## config.mk

```make
export PLATFORM = ihp-sg13g2
export DESIGN_NAME = widths_serializer
export DESIGN_NICKNAME = d
export VERILOG_FILES = /design/src/rtl/widths_serializer.sv
export SDC_FILE = /design/constraint.sdc
export NUM_CORES = 1
export LEC_CHECK = 0
export BUFFER_PORTS_ARGS = -buffer_cell sg13g2_buf_2
export CORE_AREA = 18 18 81 84
export CTS_CLUSTER_SIZE = 8
export DETAILED_ROUTE_END_ITERATION = 10
export DIE_AREA = 0 0 99 102
export PLACE_DENSITY = 0.51
export SLEW_MARGIN = 25
export SYNTH_ARGS = -nofsm -noshare
export SYNTH_HDL_FRONTEND = slang
export SYNTH_SLANG_ARGS = --single-unit
```

## constraint.sdc

```tcl
create_clock -name clk -period 1.13 [get_ports clk]
set_input_delay 0 -clock clk [delete_from_list [all_inputs] [get_ports clk]]
set_output_delay 0 -clock clk [all_outputs]
set_load 0.05 [all_outputs]
```

## src/rtl/widths_serializer.sv

```systemverilog
// Splits a packed {field_a, field_b} word into CHUNK_W-bit chunks, least significant chunk first,
// with valid/ready handshakes on both sides and back-to-back word streaming.
module widths_serializer #(
    parameter int WIDTH_A = 5,
    parameter int WIDTH_B = 3,
    parameter int CHUNK_W = 2
) (
    input  logic                       clk,
    input  logic                       rst_n,
    input  logic                       in_valid,
    output logic                       in_ready,
    input  logic [WIDTH_A+WIDTH_B-1:0] in_data,
    output logic                       out_valid,
    input  logic                       out_ready,
    output logic [CHUNK_W-1:0]         out_data,
    output logic                       out_last,
    output logic                       busy
);
    // state | meaning
    // IDLE  | no word held, ready for a new one
    // SHIFT | word held in r_shift, r_k is the index of the chunk on out_data

    localparam int IN_W   = WIDTH_A + WIDTH_B;
    localparam int NCHUNK = (CHUNK_W >= 1) ? IN_W / CHUNK_W : 1;
    localparam int K_W    = (NCHUNK > 1) ? $clog2(NCHUNK) : 1;
    localparam logic [K_W-1:0] LAST_K = K_W'(NCHUNK - 1);

    generate
        if (CHUNK_W < 1) begin : g_bad_chunk
            $error("widths_serializer: CHUNK_W must be at least 1");
        end
        if ((CHUNK_W >= 1) && ((IN_W % CHUNK_W) != 0)) begin : g_bad_split
            $error("widths_serializer: WIDTH_A+WIDTH_B must be a multiple of CHUNK_W");
        end
    endgenerate

    typedef enum logic {IDLE = 1'b0, SHIFT = 1'b1} state_t;

    state_t            r_state;
    logic [IN_W-1:0]   r_shift;
    logic [K_W-1:0]    r_k;
    logic              w_at_last;
    logic              w_in_xfer;
    logic              w_out_xfer;

    assign w_at_last  = (r_k == LAST_K);
    assign out_valid  = (r_state == SHIFT);
    assign busy       = out_valid;
    assign out_data   = r_shift[CHUNK_W-1:0];
    assign out_last   = out_valid && w_at_last;

    // A new word may enter in the same cycle the last chunk leaves, so streaming has no bubble.
    assign in_ready   = rst_n && ((r_state == IDLE) || (w_at_last && out_ready));
    assign w_in_xfer  = in_valid && in_ready;
    assign w_out_xfer = out_valid && out_ready;

    always_ff @(posedge clk or negedge rst_n) begin
        if (!rst_n) begin
            r_state <= IDLE;
            r_shift <= '0;
            r_k     <= '0;
        end else if (w_in_xfer) begin
            r_state <= SHIFT;
            r_shift <= in_data;
            r_k     <= '0;
        end else if (w_out_xfer) begin
            if (w_at_last) begin
                r_state <= IDLE;
            end else begin
                r_shift <= r_shift >> CHUNK_W;
                r_k     <= r_k + K_W'(1);
            end
        end
    end

endmodule

```

Word-level counts from Yosys, hierarchy flattened
Index checks and enable logic that the tools add are counted.
W data, S select, Z words.
{ "word_totals": {"elab_cells": 26, "regBits": 11, "out_inout_bits": 6, "in_bits": 12} }
{ "op_classes": {"n_reduce_logical": 10, "add_sub_neg": 1, "n_mux": 9, "eq_ne": 2, "bitwise": 1} }
{ "ops": {"columns": ["operator", "count"], "rows": [
  ["$mux W8", 3],
  ["$mux W2", 3],
  ["$logic_and A1 B1 Y1", 5],
  ["$reduce_and A2 Y1", 2],
  ["$reduce_bool A2 Y1", 2],
  ["$mux W1", 3],
  ["$add A2 B1 Y2 const B", 1],
  ["$eq A2 B2 Y1 const B", 1],
  ["$ne A2 B1 Y1 const B", 1],
  ["$logic_or A1 B1 Y1", 1],
  ["$not A1 Y1", 1]
]} }

Logic depth before layout (Yosys ltp)
Gate-level depths: netlist (run 1).
{ "logic_depth": {"ltp_word": 7, "ltp_mapped": 5, "mapped_depth_nobuf": 4} }

Least setup slack after synthesis (run 1)
No wires, ideal clock.
{ "synth_path": {"path_kind": "reg2reg", "start": "register r_state (netlist: busy)", "end": "register r_shift[2]", "stages_incl_launch_ff": 5, "setup_time_ns": 0.122, "path_buffers": 1, "period_less_slack_ns": 0.957, "slack_ns": 0.173, "t_required_ns": 1.008, "arrival_ns": 0.836, "path_cell_list": "dfrbpq_1 > o21ai_1 > nand3_1 > buf_4 > mux2_1"} }
{ "synth_between": {"elab_chain_len": 6, "elab_cells_between_ends": 9, "classes_between": "eq/ne: 1; mux: 1; bitwise: 1; reduce/logical: 6"} }
{ "synth_lines": {"columns": ["item", "line", "rtl"], "rows": [
  ["from (decl)", "39", "state_t r_state;"],
  ["from (signal assigned)", "59", "r_state <= IDLE;"],
  ["from (signal assigned)", "63", "r_state <= SHIFT;"],
  ["from (signal assigned)", "68", "r_state <= IDLE;"],
  ["$not A1 Y1", "53", "assign in_ready = rst_n && ((r_state == IDLE) || (w_at_last && out_ready));"],
  ["$logic_or A1 B1 Y1", "53", null],
  ["$logic_and A1 B1 Y1", "53", null],
  ["$logic_and A1 B1 Y1", "54", "assign w_in_xfer = in_valid && in_ready;"],
  ["$ne A2 B1 Y1 (no source line) or $reduce_bool A2 Y1 (tied branches)", null, null],
  ["$reduce_and A2 Y1 (no source line)", null, null],
  ["to (signal assigned)", "64", "r_shift <= in_data;"],
  ["to (signal assigned)", "70", "r_shift <= r_shift >> CHUNK_W;"],
  ["to (decl)", "40", "logic [IN_W-1:0] r_shift;"]
]} }
Several ways; a longest one is shown, not always the timed one.
A chain may end at the register's enable or synchronous reset.

Worst setup path after layout (run 1)
{ "layout_path": {"start": "register r_k[0]", "end": "register r_shift[5]"} }
{ "layout_between": {"elab_chain_len": 7, "elab_cells_between_ends": 9, "classes_between": "eq/ne: 2; mux: 1; reduce/logical: 6"} }
{ "layout_lines": {"columns": ["item", "line", "rtl"], "rows": [
  ["from (decl)", "41", "logic [K_W-1:0] r_k;"],
  ["from (signal assigned)", "71", "r_k <= r_k + K_W'(1);"],
  ["$eq A2 B2 Y1 (*)", "46", "assign w_at_last = (r_k == LAST_K);"],
  ["$logic_and A1 B1 Y1", "53", null],
  ["$logic_or A1 B1 Y1", "53", null],
  ["$logic_and A1 B1 Y1", "53", null],
  ["$logic_and A1 B1 Y1", "54", null],
  ["$ne A2 B1 Y1 (no source line) or $reduce_bool A2 Y1 (tied branches)", null, null],
  ["$reduce_and A2 Y1 (no source line)", null, null]
]} }
Mark *: on every way between the ends. The rest lies on a longest branch, timed or not.

==> impl_metrics.json, run 1 <==
{
  "synthCells": 47,
  "pre_cts_ws_ns": 0.149,
  "start_util": 0.248,
  "max_cap_violations": 0,
  "vias_per_cell": 5.35,
  "ys_ff_latch": 11,
  "synth_top_cell_by_area": "dfrbpq_1",
  "whs_ns": 0.0166,
  "cts_num_sinks": 11,
  "maxSlewViolCount": 0,
  "power_density_mw_per_mm2": 1310,
  "p_leak_nw": 180,
  "ir_drop_mv": 7.76,
  "rsz0062_at_grt": "no",
  "register_area_sq_um": 539,
  "synth_cell_types": 14,
  "worstMarginPinSlew_ns": 0.230,
  "cts_root_buffer": "buf_2",
  "route.metal4.wl_microns": 0,
  "clkTransAtPathRegs_ns": 0.07,
  "worst_slack_ns": 0.146,
  "grt_pass1_wl_microns": 2700,
  "dr.pass1.iters": 2,
  "multi_input_area_sq_um": 399,
  "taps": 0,
  "dr_total_vias": 369,
  "end_kind": "register",
  "synth_warnings": 1,
  "finalSetupViolations": 0,
  "dieWidth_microns": 99,
  "synthesis.nets": 59,
  "diodes": 0,
  "drc": 0,
  "wl_microns": 1700,
  "fillers": 275,
  "wire_per_inst_microns": 24.6,
  "critPathLaunchType": "register",
  "fmax_mhz": 1020,
  "grt_max_degree": 9,
  "final_nets": 82,
  "io_pins": 18,
  "hp-class": "in -> reg",
  "final.setup.tns_ns": 0,
  "required_ns": 1.19,
  "die_h_microns": 102,
  "grt_remaining_overflow": 0,
  "grt_pass1_vias": 435,
  "cts_tree": "built",
  "grt_antenna_before_repair": 0,
  "finalCritPeriodShare": 0.870,
  "skew_ns": 0.00419,
  "antenna_left": 0,
  "clk_latency_ns": 0.17,
  "avgSynthCellArea_sq_um": 21.2,
  "synthesis.area_sq_um": 994,
  "drive_gt1_frac": 0.319,
  "drv_fanout": 0,
  "hold_viol": 0,
  "metal3WireLength_microns": 732,
  "cp.arrival_ns": 1.04,
  "synth_top_area_frac": 0.542,
  "metal2_length_microns": 964,
  "cp_max_fo": 6,
  "ys_seq_area_frac": 0.542,
  "clock_path_buffers": 2,
  "max-slew-margin-rel": 0.908,
  "cts.htree.levels": 1,
  "status": "completed",
  "synth.top_cells.by_area": "dfrbpq_1 (54%), mux2_1 (26%), and2_1 (2.7%)",
  "dpl.hpwl_microns": 1350,
  "worstSetupPathType": "reg -> reg",
  "grt_use_total": 0.0259,
  "die-area_sq_mm": 0.0101,
  "io_buffers": 17,
  "cts-buffers-inserted": 3,
  "core_area_sq_mm": 0.00401,
  "post-route-min-period_ns": 0.984,
  "placement_rows": 17,
  "drt_iter0_markers": 8,
  "areaGrowthSynthToFinish_pct": 19.7,
  "place_congestion": 0.471,
  "post-cts-setup-buffer-count": 0
}
state kept, by name, summed over array words and instances, names as in the netlist:
name,count
busy,1
r_shift,8
r_k,2
metal layers:
metal   vias up  share of wire  global-route usage
Metal2      157           0.57              0.0691
Metal3        0           0.43              0.0375
Metal4        0              0                   0
Metal1      212              -                   -
Metal5        -              0                   0
cell usage after synthesis, drive strengths merged:
cell type / number
mux2: 14
buf: 5
a21oi: 2
inv: 2
nand3b: 1
nand3: 3
and2: 3
o21ai: 1
dfrbpq: 11
nand2: 3
and3: 2
through the flow:
stage	instances	utilization	power, mW	instance area, sq um
global route	69	0.297	1.64	1190
floorplan	47	-	1.31	994
CTS	68	0.293	1.57	1170
global placement	64	0.285	1.43	1140
finish	69	0.297	1.56	1190
detailed placement	64	0.285	1.44	1140
what timing repair did:
action                                 in CTS  in global routing
endpoints found under the hold margin       0                  1
hold buffers                                0                  1
resized for setup                           0                  0
cell usage in the layout, fill, tap and decap left out:
master and count:
a21oi_1 2, and2_1 3, and3_1 2, buf_1 4, buf_2 21, dfrbpq_1 11, dlygate4sd3_1 1, inv_1 3
mux2_1 14, nand2_1 2, nand2_2 1, nand3_1 3, nand3b_1 1, o21ai_1 1
layout make-up:
cell class                 instances  area share
multi-input combinational         29       0.335
inverter                           2     0.00915
clock inverter                     1     0.00457
timing repair buffer              23       0.175
clock buffer                       3      0.0229
sequential                        11       0.453
path summary, 6_finish.rpt:
kind / start / endpoint / slack, ns / cells past startpoint
worst min register to register: r_k[1] / r_k[1] / 0.33 / 2
worst max register to register: r_k[0] / r_shift[5] / 0.15 / 5
worst min-delay path: in_data[0] / r_shift[0] / 0.02 / 2
max in group asynchronous: rst_n / r_shift[6] / 0.78 / 2
worst max-delay path: r_k[0] / r_shift[5] / 0.15 / 5
min in group asynchronous: rst_n / r_k[1] / 0.06 / 1
worst max-delay path: stages, from the launching register on:
cell and delay [ns]:
dfrbpq_1 0.23, nand2_2 0.06, o21ai_1 0.12, nand3_1 0.12, buf_1 0.17, mux2_1 0.17
logic make-up (layout without fill, tap and decap cells):
| group | Yosys count | count (layout) | synth area share |
|---|---|---|---|
| AND/OR/NAND/NOR | 12 | 12 | 0.119 |
| flip-flops | 11 | 11 | 0.542 |
| multiplexers | 14 | 14 | 0.255 |
| AO/OA/AOI/OAI | 3 | 3 | 0.0274 |
| buffers and inverters | 7 | 29 | 0.0566 |
power by group:
group / internal [mW] / total, mW / switching (mW)
Sequential: 0.772 / 0.846 / 0.0742
Clock: 0.0558 / 0.139 / 0.0835
Combinational: 0.280 / 0.574 / 0.293
Power figures use the tool's default switching activity.
==> run 2: changes to the inputs <==
--- a/config.mk
+++ b/config.mk
@@ -5,12 +5,12 @@
 export SDC_FILE = /design/constraint.sdc
 export NUM_CORES = 1
 export LEC_CHECK = 0
-export BUFFER_PORTS_ARGS = -buffer_cell sg13g2_buf_2
 export CORE_AREA = 18 18 81 84
 export CTS_CLUSTER_SIZE = 8
 export DETAILED_ROUTE_END_ITERATION = 10
 export DIE_AREA = 0 0 99 102
-export PLACE_DENSITY = 0.51
+export DONT_BUFFER_PORTS = 1
+export PLACE_DENSITY = 0.45
 export SLEW_MARGIN = 25
 export SYNTH_ARGS = -nofsm -noshare
 export SYNTH_HDL_FRONTEND = slang
==> impl_metrics.json, run 2 (same netlist as run 1, synthesis figures left out) <==
{
  "status": "completed",
  "dr_total_vias": 339,
  "rsz0062_at_grt": "no",
  "grt_pass1_vias": 386,
  "worstHoldEndpoint": "r_shift[0]",
  "dpl.hpwl_microns": 1200,
  "power_density_mw_per_mm2": 1240,
  "route.metal4.wl_microns": 0,
  "grt_max_degree": 12,
  "total_power_mw": 1.51,
  "cts_resized": 0,
  "r2r_cells": 5,
  "clk_latency_ns": 0.17,
  "worstPathCellList": "nand2_2, o21ai_1, nand3_1, buf_4, mux2_1",
  "post-route-min-period_ns": 0.942,
  "areaGrowthSynthToFinish_pct": 23.0,
  "drc": 0,
  "largest-register": "r_shift",
  "taps": 0,
  "wl_microns": 1710,
  "worstHoldStart": "rst_n",
  "metal2_length_microns": 1060,
  "final.setup.tns_ns": 0,
  "final_cell_mix": "mux2_1 (14), dlygate4sd3_1 (12), dfrbpq_1 (11), buf_2 (4)",
  "antenna_left": 0,
  "clock_path_buffers": 2,
  "finalCritPeriodShare": 0.834,
  "worstSetupPathType": "reg -> reg",
  "p_leak_nw": 181,
  "cts_root_buffer": "buf_2",
  "required_ns": 1.18,
  "reg2reg_from": "r_k[0]",
  "worstMarginPinSlew_ns": 0.417,
  "cp_max_fo": 8,
  "slowest_delay_ns": 0.23,
  "hold_depth": 2,
  "grt_pass1_wl_microns": 2610,
  "maxSlewViolCount": 0,
  "dr.pass1.iters": 3,
  "core_area_sq_mm": 0.00401,
  "pre_cts_ws_ns": 0.196,
  "cp.arrival_ns": 0.99,
  "die_h_microns": 102,
  "hp-class": "in -> reg",
  "ir_drop_mv": 8.53,
  "metal3WireLength_microns": 648,
  "fin_util": 0.305,
  "cts_num_sinks": 11,
  "max-slew-margin-rel": 0.834,
  "cpMaxStageDelayCell": "dfrbpq_1",
  "finalSetupViolations": 0,
  "die-area_sq_mm": 0.0101,
  "grt_antenna_before_repair": 0,
  "final_nets": 76,
  "clkTransAtPathRegs_ns": 0.07,
  "timing.rr.end": "r_shift[4]",
  "hold_viol": 0,
  "grt_remaining_overflow": 0,
  "grt_use_total": 0.0254,
  "largest_reg_flops": 8,
  "max_cap_violations": 0,
  "placement_rows": 17,
  "wire_per_inst_microns": 27.1,
  "io_pins": 18,
  "layout_commonest_cell": "mux2_1",
  "place_congestion": 0.461,
  "fillers": 274,
  "drt_iter0_markers": 13,
  "skew_ns": 0.00309,
  "drv_fanout": 0,
  "fmax_mhz": 1060,
  "critPathLaunchType": "register",
  "drive_gt1_frac": 0.0952,
  "cts.htree.levels": 1,
  "io_buffers": 0,
  "end_kind": "register",
  "vias_per_cell": 5.38,
  "start_util": 0.248,
  "diodes": 0,
  "cts-buffers-inserted": 3,
  "cts_tree": "built",
  "reg2reg_setup_slack_ns": 0.19,
  "dieWidth_microns": 99,
  "worst_slack_ns": 0.188
}
==> run 2: cell count changes in the layout (fill, tap and decap cells not counted) <==
cell / before / now
buf_1: 4 / 3
buf_2: 21 / 4
dlygate4sd3_1: 1 / 12
buf_4: 0 / 1
==> run 2: worst max path at each step <==
| stage | startpoint | endpoint | slack, ns |
|---|---|---|---|
| after global placement | r_k[0] | r_shift[6] | 0.22 |
| after floorplan | busy | r_shift[2] | 0.17 |
| after global routing | r_k[0] | in_ready | 0.09 |
| after detailed placement | r_k[0] | r_shift[4] | 0.20 |
| after CTS | r_k[0] | r_shift[6] | 0.17 |
| final | r_k[0] | r_shift[4] | 0.19 |
==> run 2: power breakdown <==
group | internal [mW] | switching [mW]
clock | 0.0558 | 0.0821
combinational | 0.252 | 0.216
sequential | 0.773 | 0.132
total | 1.08 | 0.431
==> run 2: area by class of cell <==
type,count,area (sq um),area share
Clock inverter,1,5.44,0.00445
Clock buffer,3,27.2,0.0223
Sequential cell,11,539,0.441
Inverter,2,10.9,0.00890
Multi-Input combinational cell,29,399,0.326
Timing Repair Buffer,17,241,0.197
==> run 2: what timing repair did <==
action / CTS / global route
hold buffers: 12 / 0
setup buffers: 0 / 0
endpoints found under the hold margin: 21 / 0
==> run 2: worst max-delay path: cells and delay by family (launching register included) <==
family,cells,cell delay [ns]
multiplexers,1,0.13
AND/OR/NAND/NOR,2,0.21
AO/OA/AOI/OAI,1,0.11
flip-flops,1,0.23
buffers and inverters,1,0.14
==> run 2: through the flow <==
step | hold WS, ns | cells | area (sq um)
after floorplan | 0.0970 | 47 | 994
after global placement | 0.106 | 46 | 987
after detailed placement | 0.105 | 46 | 987
after CTS | 0.0258 | 62 | 1220
after global routing | 0.0156 | 63 | 1220
final | 0.0334 | 63 | 1220
==> run 2: routing by layer <==
metal / global-route usage / vias to the layer above / share of wire
Metal1: - / 202 / -
Metal2: 0.0729 / 137 / 0.62
Metal3: 0.0331 / 0 / 0.38
Metal4: 0 / 0 / 0
Metal5: 0 / - / 0
==> run 3: changes to the inputs <==
--- a/config.mk
+++ b/config.mk
@@ -10,7 +10,7 @@
 export DETAILED_ROUTE_END_ITERATION = 10
 export DIE_AREA = 0 0 99 102
 export DONT_BUFFER_PORTS = 1
-export PLACE_DENSITY = 0.45
+export PLACE_DENSITY = 0.47
 export SLEW_MARGIN = 25
 export SYNTH_ARGS = -nofsm -noshare
 export SYNTH_HDL_FRONTEND = slang
==> constraint.sdc (replaced) <==
create_clock -name clk -period 0.8 [get_ports clk]
set_input_delay 0 -clock clk [delete_from_list [all_inputs] [get_ports clk]]
set_output_delay 0 -clock clk [all_outputs]
set_load 0.05 [all_outputs]
==> impl_metrics.json, run 3 (same netlist as run 1, synthesis figures left out) <==
{
  "maxSlewViolCount": 0,
  "post-place-cells": 52,
  "hold_viol": 12,
  "total_power_mw": 2.29,
  "taps": 0,
  "die-area_sq_mm": 0.0101,
  "die_h_microns": 102,
  "cts_root_buffer": "buf_2",
  "clkTransAtPathRegs_ns": 0.07,
  "p_leak_nw": 179,
  "max-slew-margin-rel": 0.912,
  "dieWidth_microns": 99,
  "cts_tree": "built",
  "fillers": 265,
  "hp-class": "in -> async",
  "worst_slack_ns": -0.0652,
  "io_pins": 18,
  "fmax_mhz": 1160,
  "cts.htree.levels": 1,
  "clock_path_buffers": 2,
  "io_buffers": 0,
  "violations": "hold timing, setup timing",
  "hold_buffers": 10,
  "grt_use_total": 0.0237,
  "areaGrowthSynthToFinish_pct": 28.8,
  "cts_num_sinks": 11,
  "grt_pass1_wl_microns": 2510,
  "worstSetupPathType": "reg -> reg",
  "drc": 0,
  "dpl.hpwl_microns": 1180,
  "finalCritPeriodShare": 1.08,
  "layout_commonest_cell": "mux2_1",
  "dr.pass1.iters": 2,
  "grt_antenna_before_repair": 0,
  "critPathLaunchType": "register",
  "grt_max_degree": 15,
  "vias_per_cell": 5.61,
  "drv_fanout": 0,
  "clk_latency_ns": 0.16,
  "largest_reg_flops": 8,
  "final_cell_mix": "mux2_1 (14), dlygate4sd3_1 (10), dfrbpq_1 (8), buf_1 (6)",
  "cts-buffers-inserted": 3,
  "final_nets": 79,
  "drive_gt1_frac": 0.182,
  "dr_total_vias": 370,
  "final.setup.tns_ns": -0.539,
  "drt_iter0_markers": 14,
  "stdcell_count": 66,
  "required_ns": 0.85,
  "crit_start": "r_k[1]",
  "pre_cts_ws_ns": -0.0498,
  "start_util": 0.248,
  "wl_microns": 1560,
  "skew_ns": 0.00283,
  "reg2reg_from": "r_k[1]",
  "finalSetupViolations": 9,
  "cp.arrival_ns": 0.92,
  "diodes": 0,
  "design_area_sq_mm": 0.00128,
  "r2r_cells": 5,
  "grt_remaining_overflow": 0,
  "post-route-min-period_ns": 0.865,
  "end_kind": "register",
  "ir_drop_mv": 5.35,
  "fin_util": 0.319,
  "whs_ns": -0.0699,
  "wire_per_inst_microns": 23.7,
  "rsz0062_at_grt": "yes",
  "max_cap_violations": 0,
  "cp_max_fo": 8,
  "largest-register": "r_shift",
  "core_area_sq_mm": 0.00401,
  "status": "complete, but fails checks",
  "antenna_left": 0,
  "power_density_mw_per_mm2": 1780,
  "grt_pass1_vias": 397,
  "place_congestion": 0.467,
  "place_area_sq_mm": 0.00107,
  "placement_rows": 17,
  "worstMarginPinSlew_ns": 0.220
}
[run 3: critical path, cell delays in order, from the launching register on]
cell	delay [ns]
dfrbpq_2	0.20
nand2_2	0.05
o21ai_1	0.12
nand3_1	0.11
buf_4	0.14
mux2_1	0.14
[run 3: per-layer routing]
layer / up-vias / wire, microns / GRT usage / part of all wire
Metal5: - / 0 / 0 / 0
Metal4: 0 / 0 / 0 / 0
Metal3: 0 / 688 / 0.0372 / 0.44
Metal2: 162 / 876 / 0.0597 / 0.56
Metal1: 208 / - / - / -
[run 3: area by class of cell]
type	instances	area [sq um]	area share
Sequential cell	11	544	0.425
Inverter	2	10.9	0.00850
Timing Repair Buffer	20	292	0.228
Clock buffer	3	27.2	0.0212
Clock inverter	1	5.44	0.00425
Multi-Input combinational cell	29	401	0.313
[run 3: timing repair]
action / in CTS / in global routing
endpoints found under the hold margin: 22 / 12
pin swaps: 1 / 0
resized for setup: 3 / 0
setup endpoints to repair: 10 / 11
setup buffers: 0 / 0
[run 3: worst paths after layout]
path                       slack, ns         end
hold / removal                 -0.07  r_shift[5]
min in group clk               -0.03        busy
max in group asynchronous       0.85      r_k[0]
hold reg to reg                 0.38      r_k[1]
setup reg to reg               -0.07  r_shift[6]
setup / recovery               -0.07  r_shift[6]
[run 3: power by group]
| part | internal [mW] | total, mW | switching, mW |
|---|---|---|---|
| clock network | 0.0788 | 0.193 | 0.114 |
| logic | 0.479 | 0.906 | 0.427 |
| registers | 1.11 | 1.19 | 0.0825 |
| total | 1.66 | 2.29 | 0.624 |
